### src/rtl/ray_pkg.sv
// Shared ray types and occupancy encoding for the ray dispatcher.
package ray_pkg;
    localparam int POSITION_WIDTH = 16;
    localparam int ADDRESS_WIDTH  = 32;
    localparam int MAX_UNITS      = 8;

    typedef logic signed [POSITION_WIDTH-1:0] pos_t;
    // Index 0/1/2 = x/y/z.
    typedef pos_t [2:0] vec_t;

    typedef struct packed {
        vec_t                     v;
        logic [ADDRESS_WIDTH-1:0] address;
    } ray_t;

    typedef enum logic [1:0] {
        EMPTY = 2'd0,
        ONE   = 2'd1,
        FULL  = 2'd2
    } occ_t;
endpackage

### src/rtl/ray_dispatcher_if.sv
// Ray generator / ray unit bundle seen by the dispatcher (master) and its environment (slave).
interface ray_dispatcher_if #(parameter int UNITS = 4);
    import ray_pkg::*;

    logic                     flush;
    logic                     inStart;
    logic                     inReady;
    vec_t                     inV;
    logic [ADDRESS_WIDTH-1:0] inAddress;
    logic [UNITS-1:0]         outStart;
    vec_t                     outV;
    logic [ADDRESS_WIDTH-1:0] outAddress;
    logic [UNITS-1:0]         unitReady;
    logic [UNITS-1:0]         unitBusy;
    logic                     busy;
    logic [31:0]              rayCount;

    modport master (
        input  flush, inStart, inV, inAddress, unitReady, unitBusy,
        output inReady, outStart, outV, outAddress, busy, rayCount
    );

    modport slave (
        output flush, inStart, inV, inAddress, unitReady, unitBusy,
        input  inReady, outStart, outV, outAddress, busy, rayCount
    );
endinterface

### src/rtl/ray_fifo2.sv
// Two-entry ray queue; head is a register, push/pop take effect at the next edge.
// Never pushed when FULL (caller gates push with its ready); flush empties it.
module ray_fifo2
    import ray_pkg::*;
(
    input  logic clock,
    input  logic reset,
    input  logic push,
    input  logic pop,
    input  logic flush,
    input  ray_t din,
    output occ_t count,
    output ray_t head
);
    occ_t state;
    occ_t state_nxt;
    ray_t tail;

    always_ff @(posedge clock or posedge reset) begin
        if (reset) state <= EMPTY;
        else       state <= state_nxt;
    end

    always_comb begin
        state_nxt = state;
        if (flush) begin
            state_nxt = EMPTY;
        end else begin
            case (state)
                EMPTY:   if (push) state_nxt = ONE;
                ONE: begin
                    if (push && !pop)      state_nxt = FULL;
                    else if (pop && !push) state_nxt = EMPTY;
                end
                FULL:    if (pop) state_nxt = ONE;
                default: state_nxt = EMPTY;
            endcase
        end
    end

    always_ff @(posedge clock or posedge reset) begin
        if (reset) begin
            head <= '0;
            tail <= '0;
        end else if (!flush) begin
            case (state)
                EMPTY: if (push) head <= din;
                ONE: begin
                    // Simultaneous push/pop with one entry: the new ray replaces the head.
                    if (push && pop) head <= din;
                    else if (push)   tail <= din;
                end
                FULL:  if (pop) head <= tail;
                default: ;
            endcase
        end
    end

    assign count = state;
endmodule

### src/rtl/ray_dispatcher.sv
// Round-robin ray issue to UNITS ray units; issue pulse 2 cycles after acceptance into an empty queue.
// Upstream stalls via inReady when the 2-entry queue is full or flushing; RAY_DISPATCH_COUNT_EN adds rayCount.
module ray_dispatcher
    import ray_pkg::*;
#(
    parameter int UNITS = 4
)
(
    input  logic             clock,
    input  logic             reset,
    ray_dispatcher_if.master bus
);
    localparam int PW = $clog2(UNITS);

    occ_t             count;
    ray_t             head;
    ray_t             in_ray;
    logic             push;
    logic             issue;
    logic [UNITS-1:0] elig;
    logic [PW-1:0]    ptr;
    logic [PW-1:0]    sel;

    function automatic logic [PW-1:0] rr_pick(input logic [UNITS-1:0] req,
                                              input logic [PW-1:0]    start);
        logic [PW-1:0] pick;
        logic          hit;
        int            idx;
        pick = start;
        hit  = 1'b0;
        for (int k = 0; k < UNITS; k++) begin
            idx = (int'(start) + k) % UNITS;
            if (!hit && req[idx]) begin
                pick = PW'(idx);
                hit  = 1'b1;
            end
        end
        return pick;
    endfunction

    assign in_ray      = {bus.inV, bus.inAddress};
    assign bus.inReady = (count != FULL) && !bus.flush;
    assign push        = bus.inStart && bus.inReady;

    // The registered pulse doubles as the one-cycle mask, so a unit cannot win
    // again while its ready has not yet reacted to the pulse.
    assign elig  = bus.unitReady & ~bus.outStart;
    assign sel   = rr_pick(elig, ptr);
    assign issue = (count != EMPTY) && (|elig) && !bus.flush;

    assign bus.busy = (count != EMPTY) || (|bus.outStart) || (|bus.unitBusy);

    ray_fifo2 u_fifo (
        .clock (clock),
        .reset (reset),
        .push  (push),
        .pop   (issue),
        .flush (bus.flush),
        .din   (in_ray),
        .count (count),
        .head  (head)
    );

    always_ff @(posedge clock or posedge reset) begin
        if (reset) begin
            bus.outStart <= '0;
            ptr          <= '0;
        end else if (bus.flush) begin
            bus.outStart <= '0;
            ptr          <= '0;
        end else begin
            bus.outStart <= issue ? (UNITS'(1) << sel) : '0;
            if (issue) ptr <= (sel == PW'(UNITS-1)) ? '0 : sel + 1'b1;
        end
    end

    always_ff @(posedge clock or posedge reset) begin
        if (reset) begin
            bus.outV       <= '0;
            bus.outAddress <= '0;
        end else if (issue) begin
            bus.outV       <= head.v;
            bus.outAddress <= head.address;
        end
    end

`ifdef RAY_DISPATCH_COUNT_EN
    logic [31:0] ray_cnt;

    always_ff @(posedge clock or posedge reset) begin
        if (reset)      ray_cnt <= '0;
        else if (issue) ray_cnt <= ray_cnt + 32'd1;
    end

    assign bus.rayCount = ray_cnt;
`else
    assign bus.rayCount = '0;
`endif
endmodule

### src/flat_wrapper.sv
// flat-port wrapper written by rule: the top's interface ports become plain ports
module ray_dispatcher_flat import ray_pkg::*;
#(
    parameter int UNITS = 4
)
  (clock, reset, bus_flush, bus_inStart, bus_inV, bus_inAddress, bus_unitReady, bus_unitBusy, bus_inReady, bus_outStart, bus_outV, bus_outAddress, bus_busy, bus_rayCount);
  ray_dispatcher_if #(.UNITS(UNITS)) bus_i ();
  input  logic clock;
  input  logic reset;
  input wire logic [$bits(bus_i.flush)-1:0] bus_flush;
  input wire logic [$bits(bus_i.inStart)-1:0] bus_inStart;
  input wire logic [$bits(bus_i.inV)-1:0] bus_inV;
  input wire logic [$bits(bus_i.inAddress)-1:0] bus_inAddress;
  input wire logic [$bits(bus_i.unitReady)-1:0] bus_unitReady;
  input wire logic [$bits(bus_i.unitBusy)-1:0] bus_unitBusy;
  output wire logic [$bits(bus_i.inReady)-1:0] bus_inReady;
  output wire logic [$bits(bus_i.outStart)-1:0] bus_outStart;
  output wire logic [$bits(bus_i.outV)-1:0] bus_outV;
  output wire logic [$bits(bus_i.outAddress)-1:0] bus_outAddress;
  output wire logic [$bits(bus_i.busy)-1:0] bus_busy;
  output wire logic [$bits(bus_i.rayCount)-1:0] bus_rayCount;
  assign bus_i.flush = bus_flush;
  assign bus_i.inStart = bus_inStart;
  assign bus_i.inV = bus_inV;
  assign bus_i.inAddress = bus_inAddress;
  assign bus_i.unitReady = bus_unitReady;
  assign bus_i.unitBusy = bus_unitBusy;
  assign bus_inReady = bus_i.inReady;
  assign bus_outStart = bus_i.outStart;
  assign bus_outV = bus_i.outV;
  assign bus_outAddress = bus_i.outAddress;
  assign bus_busy = bus_i.busy;
  assign bus_rayCount = bus_i.rayCount;
  ray_dispatcher #(.UNITS(UNITS)) u_core (.clock(clock), .reset(reset), .bus(bus_i));
endmodule
### config.mk
export PLATFORM = asap7
export DESIGN_NAME = ray_dispatcher_flat
export DESIGN_NICKNAME = d
export VERILOG_FILES = /design/src/rtl/ray_pkg.sv /design/src/rtl/ray_dispatcher_if.sv /design/src/rtl/ray_fifo2.sv /design/src/rtl/ray_dispatcher.sv /design/src/flat_wrapper.sv
export SDC_FILE = /design/constraint.sdc
export NUM_CORES = 1
export LEC_CHECK = 0
export CORE_UTILIZATION = 32
export CORNER = BC
export DETAILED_ROUTE_END_ITERATION = 8
export DONT_BUFFER_PORTS = 1
export GPL_ROUTABILITY_DRIVEN = 0
export MAX_ROUTING_LAYER = M5
export PLACE_DENSITY = 0.55
export SYNTH_ARGS = -nofsm -noshare
export SYNTH_HDL_FRONTEND = slang
export SYNTH_SLANG_ARGS = --single-unit
### constraint.sdc
# times in ps, capacitances in fF
create_clock -name clock -period 460 [get_ports clock]
set_input_delay 46 -clock clock [delete_from_list [all_inputs] [get_ports clock]]
set_output_delay 46 -clock clock [all_outputs]
set_load 3 [all_outputs]
Yosys cells after proc, flatten, opt, wreduce, memory -nomap -nowiden
Index checks and enable logic that the tools add are counted.
{"block": "word_totals", "input_bits": 92, "output_inout_bits": 118, "reg_bits": 248, "word_cells": 104}
{"block": "classes", "n_shift": 1, "n_bitwise": 7, "muxes": 32, "n_eq_ne": 10, "add_sub_neg": 4, "reduce_logical": 31, "order_cmp": 4}
{"op": "80-bit two-way mux", "count": 3}
{"op": "80-bit case mux with 3 select lines", "count": 1}
{"op": "2-bit two-way mux", "count": 11}
{"op": "3-bit by 4-bit < comparator with 1-bit output, second input constant", "count": 3}
{"op": "4-bit OR reduction", "count": 3}
{"op": "1-bit logical AND", "count": 10}
{"op": "1-bit two-way mux", "count": 10}
{"op": "1-bit binary-select mux with 2-bit select", "count": 4}
{"op": "4-bit two-way mux", "count": 2}
{"op": "1-bit logical NOT", "count": 6}
{"op": "2-bit != test, second input constant", "count": 3}
{"op": "2-bit case mux with 3 select lines", "count": 1}
{"op": "2-bit OR reduction", "count": 3}
{"op": "5-bit AND reduction", "count": 1}
{"op": "2-bit by 1-bit adder with 2-bit output, second input constant", "count": 2}
{"op": "2-bit adder, second input constant", "count": 2}
{"op": "4-bit AND", "count": 1}
{"op": "2-bit equality test, second input constant", "count": 2}
{"op": "4-bit != test, second input constant", "count": 1}
{"op": "4-bit inverter", "count": 1}
{"op": "4-bit AND reduction", "count": 1}
{"op": "2-bit nonzero test", "count": 2}
{"op": "1-bit by 2-bit left shift with 4-bit output, first input constant", "count": 1}
{"op": "1-bit AND, first input constant", "count": 3}
{"op": "other kinds (10)", "count": 12}

Logic depth before layout (Yosys ltp)
Gate-level depths: netlist of run 1.
{"block": "depth", "word_depth": 18, "mapped_depth": 8, "depth_no_buf": 5}

By module
From an unflattened synthesis of run 1, not the netlist that was laid out.
{"block": "hier_totals", "cells_unflattened": 1325, "hier_area_um2": 182.585}
{"mod": "ray_fifo2", "cells_each": 892, "instances": 1, "seq_area_each_um2": 61.411, "area_each_um2": 122.370}
{"mod": "ray_dispatcher", "cells_each": 433, "instances": 1, "seq_area_each_um2": 32.601, "area_each_um2": 60.215}

Least setup slack after synthesis of run 1
No wires, ideal clock.
{"block": "synth_path", "path_kind": "flip-flop to flip-flop", "startpoint": "register u_core.bus.outStart[0] (netlist name)", "endpoint": "register u_core.u_fifo.tail[0] (netlist name)", "stages_incl_launch_ff": 9, "n_path_buf": 3, "setup_time_ps": 14.6, "t_required_ps": 445.4, "slack_ps": 247.3, "t_arrival_ps": 198.1, "synth_period_minus_slack_ps": 212.7, "cell_sequence": "DFFASRHQNx1 > AO22x2 > OR2x6 > OR4x1 > BUFx3 > BUFx6f > BUFx12f > NAND2x1 > OA21x2"}
{"block": "synth_between", "elab_chain_cells": 8}
{"element": "4-bit inverter", "line": "ray_dispatcher.sv:47", "text": "assign elig = bus.unitReady & ~bus.outStart;"}
{"element": "4-bit AND", "line": "ray_dispatcher.sv:47"}
{"element": "4-bit OR reduction", "line": "ray_dispatcher.sv:49", "text": "assign issue = (count != EMPTY) && (|elig) && !bus.flush;"}
{"element": "1-bit logical AND (2 in series)", "line": "ray_dispatcher.sv:49"}
{"element": "1-bit logical AND", "line": "ray_fifo2.sv:50", "text": "if (push && pop) head <= din;"}
{"element": "1-bit inverter (no source line)"}
{"element": "4-bit AND reduction (no source line)"}
{"element": "end signal, assigned", "line": "ray_fifo2.sv:51", "text": "else if (push) tail <= din;"}
{"element": "end, declared", "line": "ray_fifo2.sv:17", "text": "ray_t tail;"}
No other way between the ends.
A chain may end at the register's enable or synchronous reset.

Worst setup path after layout of run 1
{"block": "layout_path", "startpoint": "register u_core.bus.outStart[1] (netlist name)", "endpoint": "register u_core.u_fifo.tail[13] (netlist name)"}
{"block": "layout_between", "elab_chain_cells": 8}
{"element": "4-bit inverter", "line": "ray_dispatcher.sv:47"}
{"element": "4-bit AND", "line": "ray_dispatcher.sv:47"}
{"element": "4-bit OR reduction", "line": "ray_dispatcher.sv:49"}
{"element": "1-bit logical AND (2 in series)", "line": "ray_dispatcher.sv:49"}
{"element": "1-bit logical AND", "line": "ray_fifo2.sv:50"}
{"element": "1-bit inverter (no source line)"}
{"element": "4-bit AND reduction (no source line)"}
No other way between the ends.

==> metrics.txt, run 1 <==
Yosys reg bits=248; Avg Cell Area, Syn=0.150 µm²; n_diodes=0; Worst EP required=508 ps; vias per cell=6.48; final setup violation count=0; gr ovfl total=0; maximum clock path buffer count=3; Std-Cell Rows=85; via count=11000; proportion of layout cells with a drive suffix above 1=26.0%; core area=between 500 and 600 µm²; post-CTS setup buffers=0; placed inst area=about 180 µm²; clk_skew=~6.3 ps; Critical Setup Path Class=reg -> reg; root buffer cell=BUFx8; CP Max Fanout=43; WL M4=322 µm; Hold-fix buffers, CTS=164; first-pass GRT wire length=approximately 5.3 mm; Starting Density=32.3%; Chip Width=~25 µm; Comb pwr share=23.8%; HPWL Detailed=2.24 mm; Rel. slew slack=roughly 25%; status=complete, no violations; CTS buffer count=15; Top Ports=between 200 and 250; Worst Tran Pin Value=239 ps; top post-synthesis cells by area=DFFASRHQNx1 (55%), OA21x2 (9.7%), NAND2x1 (8.6%); FMAX=3230 MHz; leading area contributor after synthesis=DFFASRHQNx1; PostCTS Resize Cnt=0; YS warnings=1; Setup crit end kind=flip-flop; Finished Layout Cells=1694; die height=25.1 µm; Psw=0.656 mW; worst skew pair latency=64 ps; sequence of cells on the critical path=AO22x2 > OR2x6 > OR4x2 > BUFx3 > NAND2x1 > OA21x2 > BUFx2; die area=629 µm²; aggregate global-route resource usage=8.40%; Yosys top cell area share=55.2%; Post-Syn Instances=1135; Final Cell Area=200 µm²; M3 wire len=1.55 mm; register area=approximately 94 µm²; PortBufs=0; WL M2=between 1 and 1.5 mm; Pwr Density=10900 nW/µm²; Critical Path AT=357 ps; Async SR Flop Fraction=100%; sw frac=30.2%; DRC=0; H-tree Lvls=1; Tcrit/Tclk final=about 67%; antenna-violating nets left=0; register clock-pin slew on the reported worst setup and hold paths=14 ps; P_int=1.52 mW; post-synthesis sequential area ratio=around 55%; Layout Nets=1608; Worst setup SP type=flip-flop; Seq pwr share=46.1%; vias in the first global route=9965; Setup TNS=0 ps; maximum VDD drop=about 3600 µV; final hold violations=0; largest net degree at the start of global routing=between 90 and 100; DR pass1 iterations=4; Avg WL per Cell=2.01 µm; commonest non-fill, non-tap cells in the layout=DFFASRHQNx1 (248), TIEHIx1 (248), NAND2x1 (167); Main synth FF type=DFFASRHQNx1; Pleak=96.6 nW; # placed instances=1505; filler instances=2561; final WL=approximately 3.4 mm; Final Max Slew Viols=0; Area growth syn-to-layout=17.4%; DRT iter0 DRCs=187; Min-Delay Path Class=in -> async; max cap viols=0; area of the multi-input gates=64.0 µm²; CP max-delay cell=DFFASRHQNx1; setup repair after global routing missed its margin=false; Mapped Area=170 µm²; max incr delay on CP=53 ps; Clock Sinks=248; synth unique cells=28; CTS tree=built; Clock power frac=between 30 and 40%; fin crit period=309 ps
[per-layer routing]
layer  GRT usage [%]  up-vias  part of all wire [%]
M1                 -     4064                     -
M5              2.15        0                   6.0
M3              12.6      551                    46
M6                 -        0                     0
M2              14.8     6174                    39
M4              2.15      180                   9.5
M7                 -        -                     0
[state kept, by name (all words and copies together), names as in the netlist]
register,cells
u_core.bus.outAddress,32
u_core.bus.outStart,4
u_core.ptr,2
u_core.u_fifo.count,2
u_core.bus.outV,48
u_core.u_fifo.head,80
u_core.u_fifo.tail,80
[cells by family after synthesis]
logic type | count (synthesis) | share of synthesized area (%)
DFF | 248 | 55.2
AOI/OAI and AO/OA | 340 | 19.4
and+or+nand+nor | 349 | 18.0
other | 2 | 0.0514
xor gates and xnor gates | 1 | 0.0942
buffers and inverters | 195 | 7.28
[Yosys cell counts (2+ instances only)]
library cell,count
NAND2x1,168
OA21x2,162
BUFx2,74
AND3x1,2
NOR2x1,163
OR3x1,3
AO221x1,2
OAI21x1,3
DFFASRHQNx1,248
AND2x2,9
OA211x2,2
BUFx12f,2
AOI21x1,2
AO22x2,2
AO21x1,162
AO32x1,2
INVx1,91
OR4x1,2
BUFx3,27
[critical path, delay by kind of cell, from the launching register on]
family                 cells  cell delay [ps]
flip-flops                 1               53
buffers and inverters      2               63
AND/OR/NAND/NOR            3               96
AO/OA/AOI/OAI              2               46
[final timing paths]
path                                         from                endpoint  slack, ps  depth (start not counted)
max reg2reg                u_core.bus.outStart[1]  u_core.u_fifo.tail[13]        151                          7
min in group clock                    bus_inV[42]  u_core.u_fifo.head[74]          6                          3
max in group asynchronous                   reset  u_core.u_fifo.tail[21]        313                          3
min reg2reg                u_core.u_fifo.head[69]     u_core.bus.outV[37]         46                          2
min                                         reset  u_core.u_fifo.tail[71]          3                          2
max                        u_core.bus.outStart[1]  u_core.u_fifo.tail[13]        151                          7
[power groups by stage]
stage               combinational, mW  clock [mW]  sequential, mW
floorplan                       0.427           0            1.02
global placement                0.455           0            1.02
detailed placement              0.458           0            1.02
CTS                             0.520       0.667            1.00
global route                    0.545       0.689            1.01
finish                          0.517       0.654            1.00
[cell type report]
| cell class | count | area share, % |
|---|---|---|
| inverter | 91 | 2.02 |
| clock inverter | 2 | 0.0729 |
| tap | 170 | 2.48 |
| multi-input combinational | 690 | 32.0 |
| sequential | 248 | 47.0 |
| timing repair buffer | 190 | 7.29 |
| tie | 280 | 6.13 |
| clock buffer | 23 | 2.98 |
[through the flow]
stage	utilization [%]	power (mW)	setup slack, ps	hold WS, ps
after global placement	34.4	1.47	181	41.1
after detailed placement	34.4	1.48	179	41.5
after CTS	37.9	2.19	155	1.58
after floorplan	-	1.44	182	40.0
final	37.9	2.17	151	2.60
after global routing	37.9	2.24	148	2.43
(Power assumes the default switching activity.)
==> run 2, diff against run 1 <==
Settings changed: PLACE_DENSITY 0.55 to 0.53.
Clock period 460 ps to 310 ps, I/O delays scaled along.
==> metrics.txt, run 2 (same netlist as run 1, synthesis figures left out) <==
status=finished, violations left; failing checks=max-slew violations; commonest non-fill, non-tap cell in the layout=BUFx2; register clock-pin slew on the reported worst setup and hold paths=14 ps; maximum clock path buffer count=3; proportion of layout cells with a drive suffix above 1=31.0%; CTS tree=built; Pwr Density=15300 nW/µm²; die area=629 µm²; Std-Cell Rows=85; Avg WL per Cell=roughly 2 µm; Setup crit end kind=flip-flop; gr ovfl total=0; Starting Density=32.3%; via count=11400; CTS buffer count=15; FMAX=about 3700 MHz; vias per cell=6.31; Chip Width=25.1 µm; Critical Setup Path Class=reg -> reg; filler instances=2611; sequence of cells on the critical path=AO22x2 > OR2x6 > OR4x2 > BUFx6f > NAND2x1 > OA21x2 > BUFx2; PostCTS Resize Cnt=0; R2R depth=7; CP max-delay cell=DFFASRHQNx1; reg2reg end=u_core.u_fifo.tail[24]; worst path bufs/invs=2; critical path launch point=u_core.bus.outStart[1]; die height=25.1 µm; maximum VDD drop=4360 µV; Final Cell Area=approximately 210 µm²; Worst setup SP type=flip-flop; largest net degree at the start of global routing=between 90 and 100; DR pass1 iterations=4; core area=528 µm²; Layout Nets=1719; Area growth syn-to-layout=22.1%; first-pass GRT wire length=5.66 mm; HPWL Detailed=2.41 mm; CP Max Fanout=42; max incr delay on CP=54 ps; clk_skew=roughly 6 ps; Setup TNS=0 ps; Rel. slew slack=-12.4%; Final Max Slew Viols=42; DRC=0; worst skew pair latency=64 ps; Critical Path Sink=u_core.u_fifo.tail[24]; commonest non-fill, non-tap cells in the layout=BUFx2 (264), DFFASRHQNx1 (248), TIEHIx1 (248); Top Ports=210; DRT iter0 DRCs=195; Worst Tran Pin Value=360 ps; final WL=~3.6 mm; final hold violations=0; Pleak=102 nW; Crit. path cell count=7; n_diodes=0; Crit path max-delay family=simple AND/OR/NAND/NOR gates; setup repair after global routing missed its margin=false; fin crit period=about 270 ps; root buffer cell=BUFx8; H-tree Lvls=1; placed inst area=approximately 180 µm²; Min-Delay Path Class=in -> reg; reg2reg start=u_core.bus.outStart[1]; vias in the first global route=roughly 11000; Largest regs=u_core.u_fifo.head (80), u_core.u_fifo.tail (80), u_core.bus.outV (48); Clock Sinks=roughly 250; Tcrit/Tclk final=a little under nine tenths; FF-to-FF setup slack=42 ps; final setup violation count=0; aggregate global-route resource usage=9.07%; max cap viols=0; Critical Path AT=about 320 ps; PortBufs=0; Worst EP required=roughly 360 ps; antenna-violating nets left=0
[run 2: final cells by class]
class / count / area (µm²) / share of cell area, %
inverter: 91 / 4.04 / 1.94
sequential: 248 / 94.0 / 45.2
multi-input combinational: 690 / 64.0 / 30.8
tie: 280 / 12.2 / 5.89
clock inverter: 2 / 0.175 / 0.0841
tap: 170 / 4.96 / 2.38
clock buffer: 21 / 5.23 / 2.52
timing repair buffer: 301 / 23.3 / 11.2
[run 2: routing by layer]
layer,track usage [%],wire (µm)
M7,-,0
M6,-,0
M5,1.84,169
M4,2.04,290
M3,13.8,1690
M2,16.4,1470
[run 2: tightest hold or removal path, stage by stage]
cell	delay, ps
NAND2x1	6
OA211x2	17
AOI21x1	10
AND3x1	14
[run 2: stage by stage]
step	utilization (%)	hold slack (ps)	setup slack, ps	power [mW]	cells
after floorplan	-	25.0	47.4	2.14	1413
after global placement	34.8	26.5	66.4	2.20	1519
after detailed placement	34.8	26.5	63.0	2.20	1519
after CTS	39.4	0.148	38.5	3.21	1803
after global routing	39.4	0.648	32.7	3.29	1803
final	39.4	3.38	42.2	3.18	1803
[run 2: where the power goes]
part / internal, mW / switching (mW) / total [mW]
registers: 1.35 / 0.135 / 1.49
logic: 0.381 / 0.421 / 0.802
clock network: 0.471 / 0.422 / 0.892
[run 2: repair_timing]
action / 4_1_cts / 5_1_grt
hold buffers: 261 / 0
endpoints found under the setup margin: 0 / 0
hold endpoints to repair: 252 / 0
setup buffers: 0 / 0
[run 2: worst min-delay path by stage]
| stage | from | end | slack [ps] | cells past startpoint |
|---|---|---|---|---|
| floorplan | bus_flush | u_core.u_fifo.count[0] | 25 | 1 |
| global placement | bus_flush | u_core.u_fifo.count[0] | 27 | 1 |
| detailed placement | bus_flush | u_core.u_fifo.count[0] | 27 | 1 |
| CTS | bus_inAddress[4] | u_core.u_fifo.head[4] | 0.1 | 4 |
| global route | bus_inAddress[6] | u_core.u_fifo.head[6] | 0.6 | 4 |
| finish | bus_unitReady[3] | u_core.bus.outStart[1] | 3 | 4 |
==> run 3, diff against run 2 <==
Settings changed: CAP_MARGIN from default to 0, SYNTH_HIERARCHICAL from default to 1, SYNTH_MINIMUM_KEEP_SIZE from default to 0.
==> metrics.txt, run 3 <==
status=finished, violations left; failing checks=negative hold slack; root buffer cell=BUFx8; leading area contributor after synthesis=DFFASRHQNx1; setup repair after global routing missed its margin=false; top post-synthesis cells by area=DFFASRHQNx1 (51%), OA21x2 (13%), INVx1 (6.0%); FF-to-FF setup slack=approximately 9 ps; max incr delay on CP=50 ps; DRT iter0 DRCs=217; reg2reg end=u_core/u_fifo/tail[33]; die height=25.9 µm; Main synth FF type=DFFASRHQNx1; via count=around 13000; Setup crit end kind=flip-flop; fin worst setup slack=9.07 ps; register area=94.0 µm²; final setup violation count=0; Finished Layout Cells=2016; core area=566 µm²; first-pass GRT wire length=6.90 mm; PortBufs=0; Pwr Density=19100 nW/µm²; Clock power frac=23.7%; Async SR Flop Fraction=100%; sequence of cells on the critical path=AO22x2 > OAI22x1 > OR2x2 > INVx2 > OR4x2 > BUFx3 > BUFx24 > NAND2x1 > OA21x2 > BUFx2; CTS tree=built; worst skew pair latency=65 ps; Area growth syn-to-layout=22.6%; maximum VDD drop=5460 µV; CTS buffer count=16; Critical Path AT=351 ps; Avg Cell Area, Syn=0.138 µm²; P_int=between 2 and 3 mW; Largest regs=u_core/u_fifo/head (80), u_core/u_fifo/tail (80), u_core/bus.outV (48); synth unique cells=26; n_diodes=0; FMAX=between 3000 and 4000 MHz; Top Ports=210; Layout Nets=roughly 1900; post-synthesis sequential area ratio=between 50 and 60%; Starting Density=between 30% and 40%; proportion of layout cells with a drive suffix above 1=34.4%; H-tree Lvls=1; Final Max Slew Viols=0; CP Max Fanout=50; fin crit period=301 ps; Fin Hold WS=-1.97 ps; commonest non-fill, non-tap cells in the layout=BUFx2 (299), INVx1 (249), DFFASRHQNx1 (248), TIEHIx1 (248), OA21x2 (241); most frequent cell after synthesis=INVx1; Psw=1.34 mW; R2R depth=10; sw frac=31.5%; Yosys reg bits=248; vias in the first global route=12700; Worst EP required=360 ps; Tcrit/Tclk final=97.1%; Mapped Area=183 µm²; final WL=4.49 mm; Avg WL per Cell=between 2 and 2.5 µm; Post-Syn Instances=1325; max cap viols=0; top cells by count, synth=INVx1 (252), DFFASRHQNx1 (248), OA21x2 (241); clk_skew=5.10 ps; DR pass1 iterations=4; Min-Delay Path Class=in -> async; Worst setup SP type=flip-flop; Critical Setup Path Class=reg -> reg; CP max-delay cell=DFFASRHQNx1; aggregate global-route resource usage=10.3%; Setup TNS=0 ps; final hold violations=1; Rel. slew slack=27.9%; pre-CTS setup slack=27.6 ps; HPWL Detailed=between 2 and 3 mm; die area=670 µm²; register clock-pin slew on the reported worst setup and hold paths=12 ps; area of the multi-input gates=67.6 µm²; YS warnings=34; antenna-violating nets left=0; reg2reg start=u_core/bus.outStart[2]; Clock Sinks=248; largest net degree at the start of global routing=136; Comb pwr share=32.1%; Std-Cell Rows=88; commonest non-fill, non-tap cell in the layout=BUFx2; # placed instances=1682; Worst Tran Pin Value=around 230 ps; Seq pwr share=between 40% and 50%; Pleak=114 nW; Yosys top cell area share=51.5%; maximum clock path buffer count=3; Chip Width=25.9 µm; filler instances=2877; gr ovfl total=0; DRC=0; vias per cell=6.61
## run 3: cell count changes after synthesis, sizes merged, moves of 2 or more
cell | previous run | this run
OR3 | 3 | 81
BUF | 104 | 129
OAI21 | 3 | 0
AO21 | 162 | 86
OA21 | 162 | 241
OR4 | 2 | 4
AOI21 | 2 | 83
NOR2 | 163 | 2
INV | 91 | 253
NAND2 | 168 | 90
AND3 | 2 | 82
## run 3: how the worst max path moves through the flow
stage                                       from  cells past startpoint                      to
after floorplan           u_core/u_fifo/count[1]                     15  u_core/u_fifo/head[10]
after detailed placement  u_core/bus.outStart[2]                      9  u_core/u_fifo/head[28]
after CTS                 u_core/bus.outStart[2]                     10  u_core/u_fifo/head[38]
final                     u_core/bus.outStart[2]                     10  u_core/u_fifo/tail[33]
after global routing      u_core/bus.outStart[2]                     10  u_core/u_fifo/tail[33]
after global placement    u_core/bus.outStart[2]                      9  u_core/u_fifo/head[26]
## run 3: final cells by class
type                            count  area share [%]
Clock inverter                      4           0.280
Multi-Input combinational cell    692            30.2
Clock buffer                       23            2.67
Tap cell                          176            2.29
Tie cell                          280            5.47
Inverter                          253            4.98
Sequential cell                   248            42.0
Timing Repair Buffer              340            12.1
## run 3: power by group through the flow
stage	combinational [mW]	sequential (mW)	clock, mW
floorplan	1.09	1.90	0
global placement	1.16	1.91	0
detailed placement	1.16	1.91	0
CTS	1.37	1.89	1.03
global route	1.44	1.91	1.06
finish	1.37	1.89	1.01
## run 3: routing by layer
layer	wire [µm]	GRT usage (%)	vias up
M6	0	-	0
M2	1800	18.6	7584
M4	314	1.55	148
M3	2200	16.4	653
M7	0	-	-
M1	-	-	4940
M5	173	1.92	0
## run 3: repair_timing
item / CTS / global route
resized for setup: 0 / 7
endpoints found under the hold margin: 259 / 0
hold buffers: 297 / 0
setup buffers: 0 / 9
endpoints found under the setup margin: 0 / 16
## run 3: logic make-up after synthesis
group | count (synthesis) | synth area share, %
AND/OR/NAND/NOR | 270 | 13.0
buffers and inverters | 382 | 11.7
other | 3 | 0.0719
AO/OA/AOI/OAI | 422 | 23.8
flip-flops | 248 | 51.5
## run 3: worst max-delay path, delay by kind of cell, from the launching register on
kind                   cells  cell delay (ps)
AND/OR/NAND/NOR            3               83
flip-flops                 1               50
AO/OA/AOI/OAI              3               60
buffers and inverters      4               65
## run 3: per-stage QoR
stage                     power, mW  util [%]  area [µm²]
after global placement         3.07      34.3         194
final                          4.27      39.6         224
after detailed placement       3.07      34.3         194
after global routing           4.41      39.6         224
after floorplan                2.99         -         196
after CTS                      4.28      39.3         222
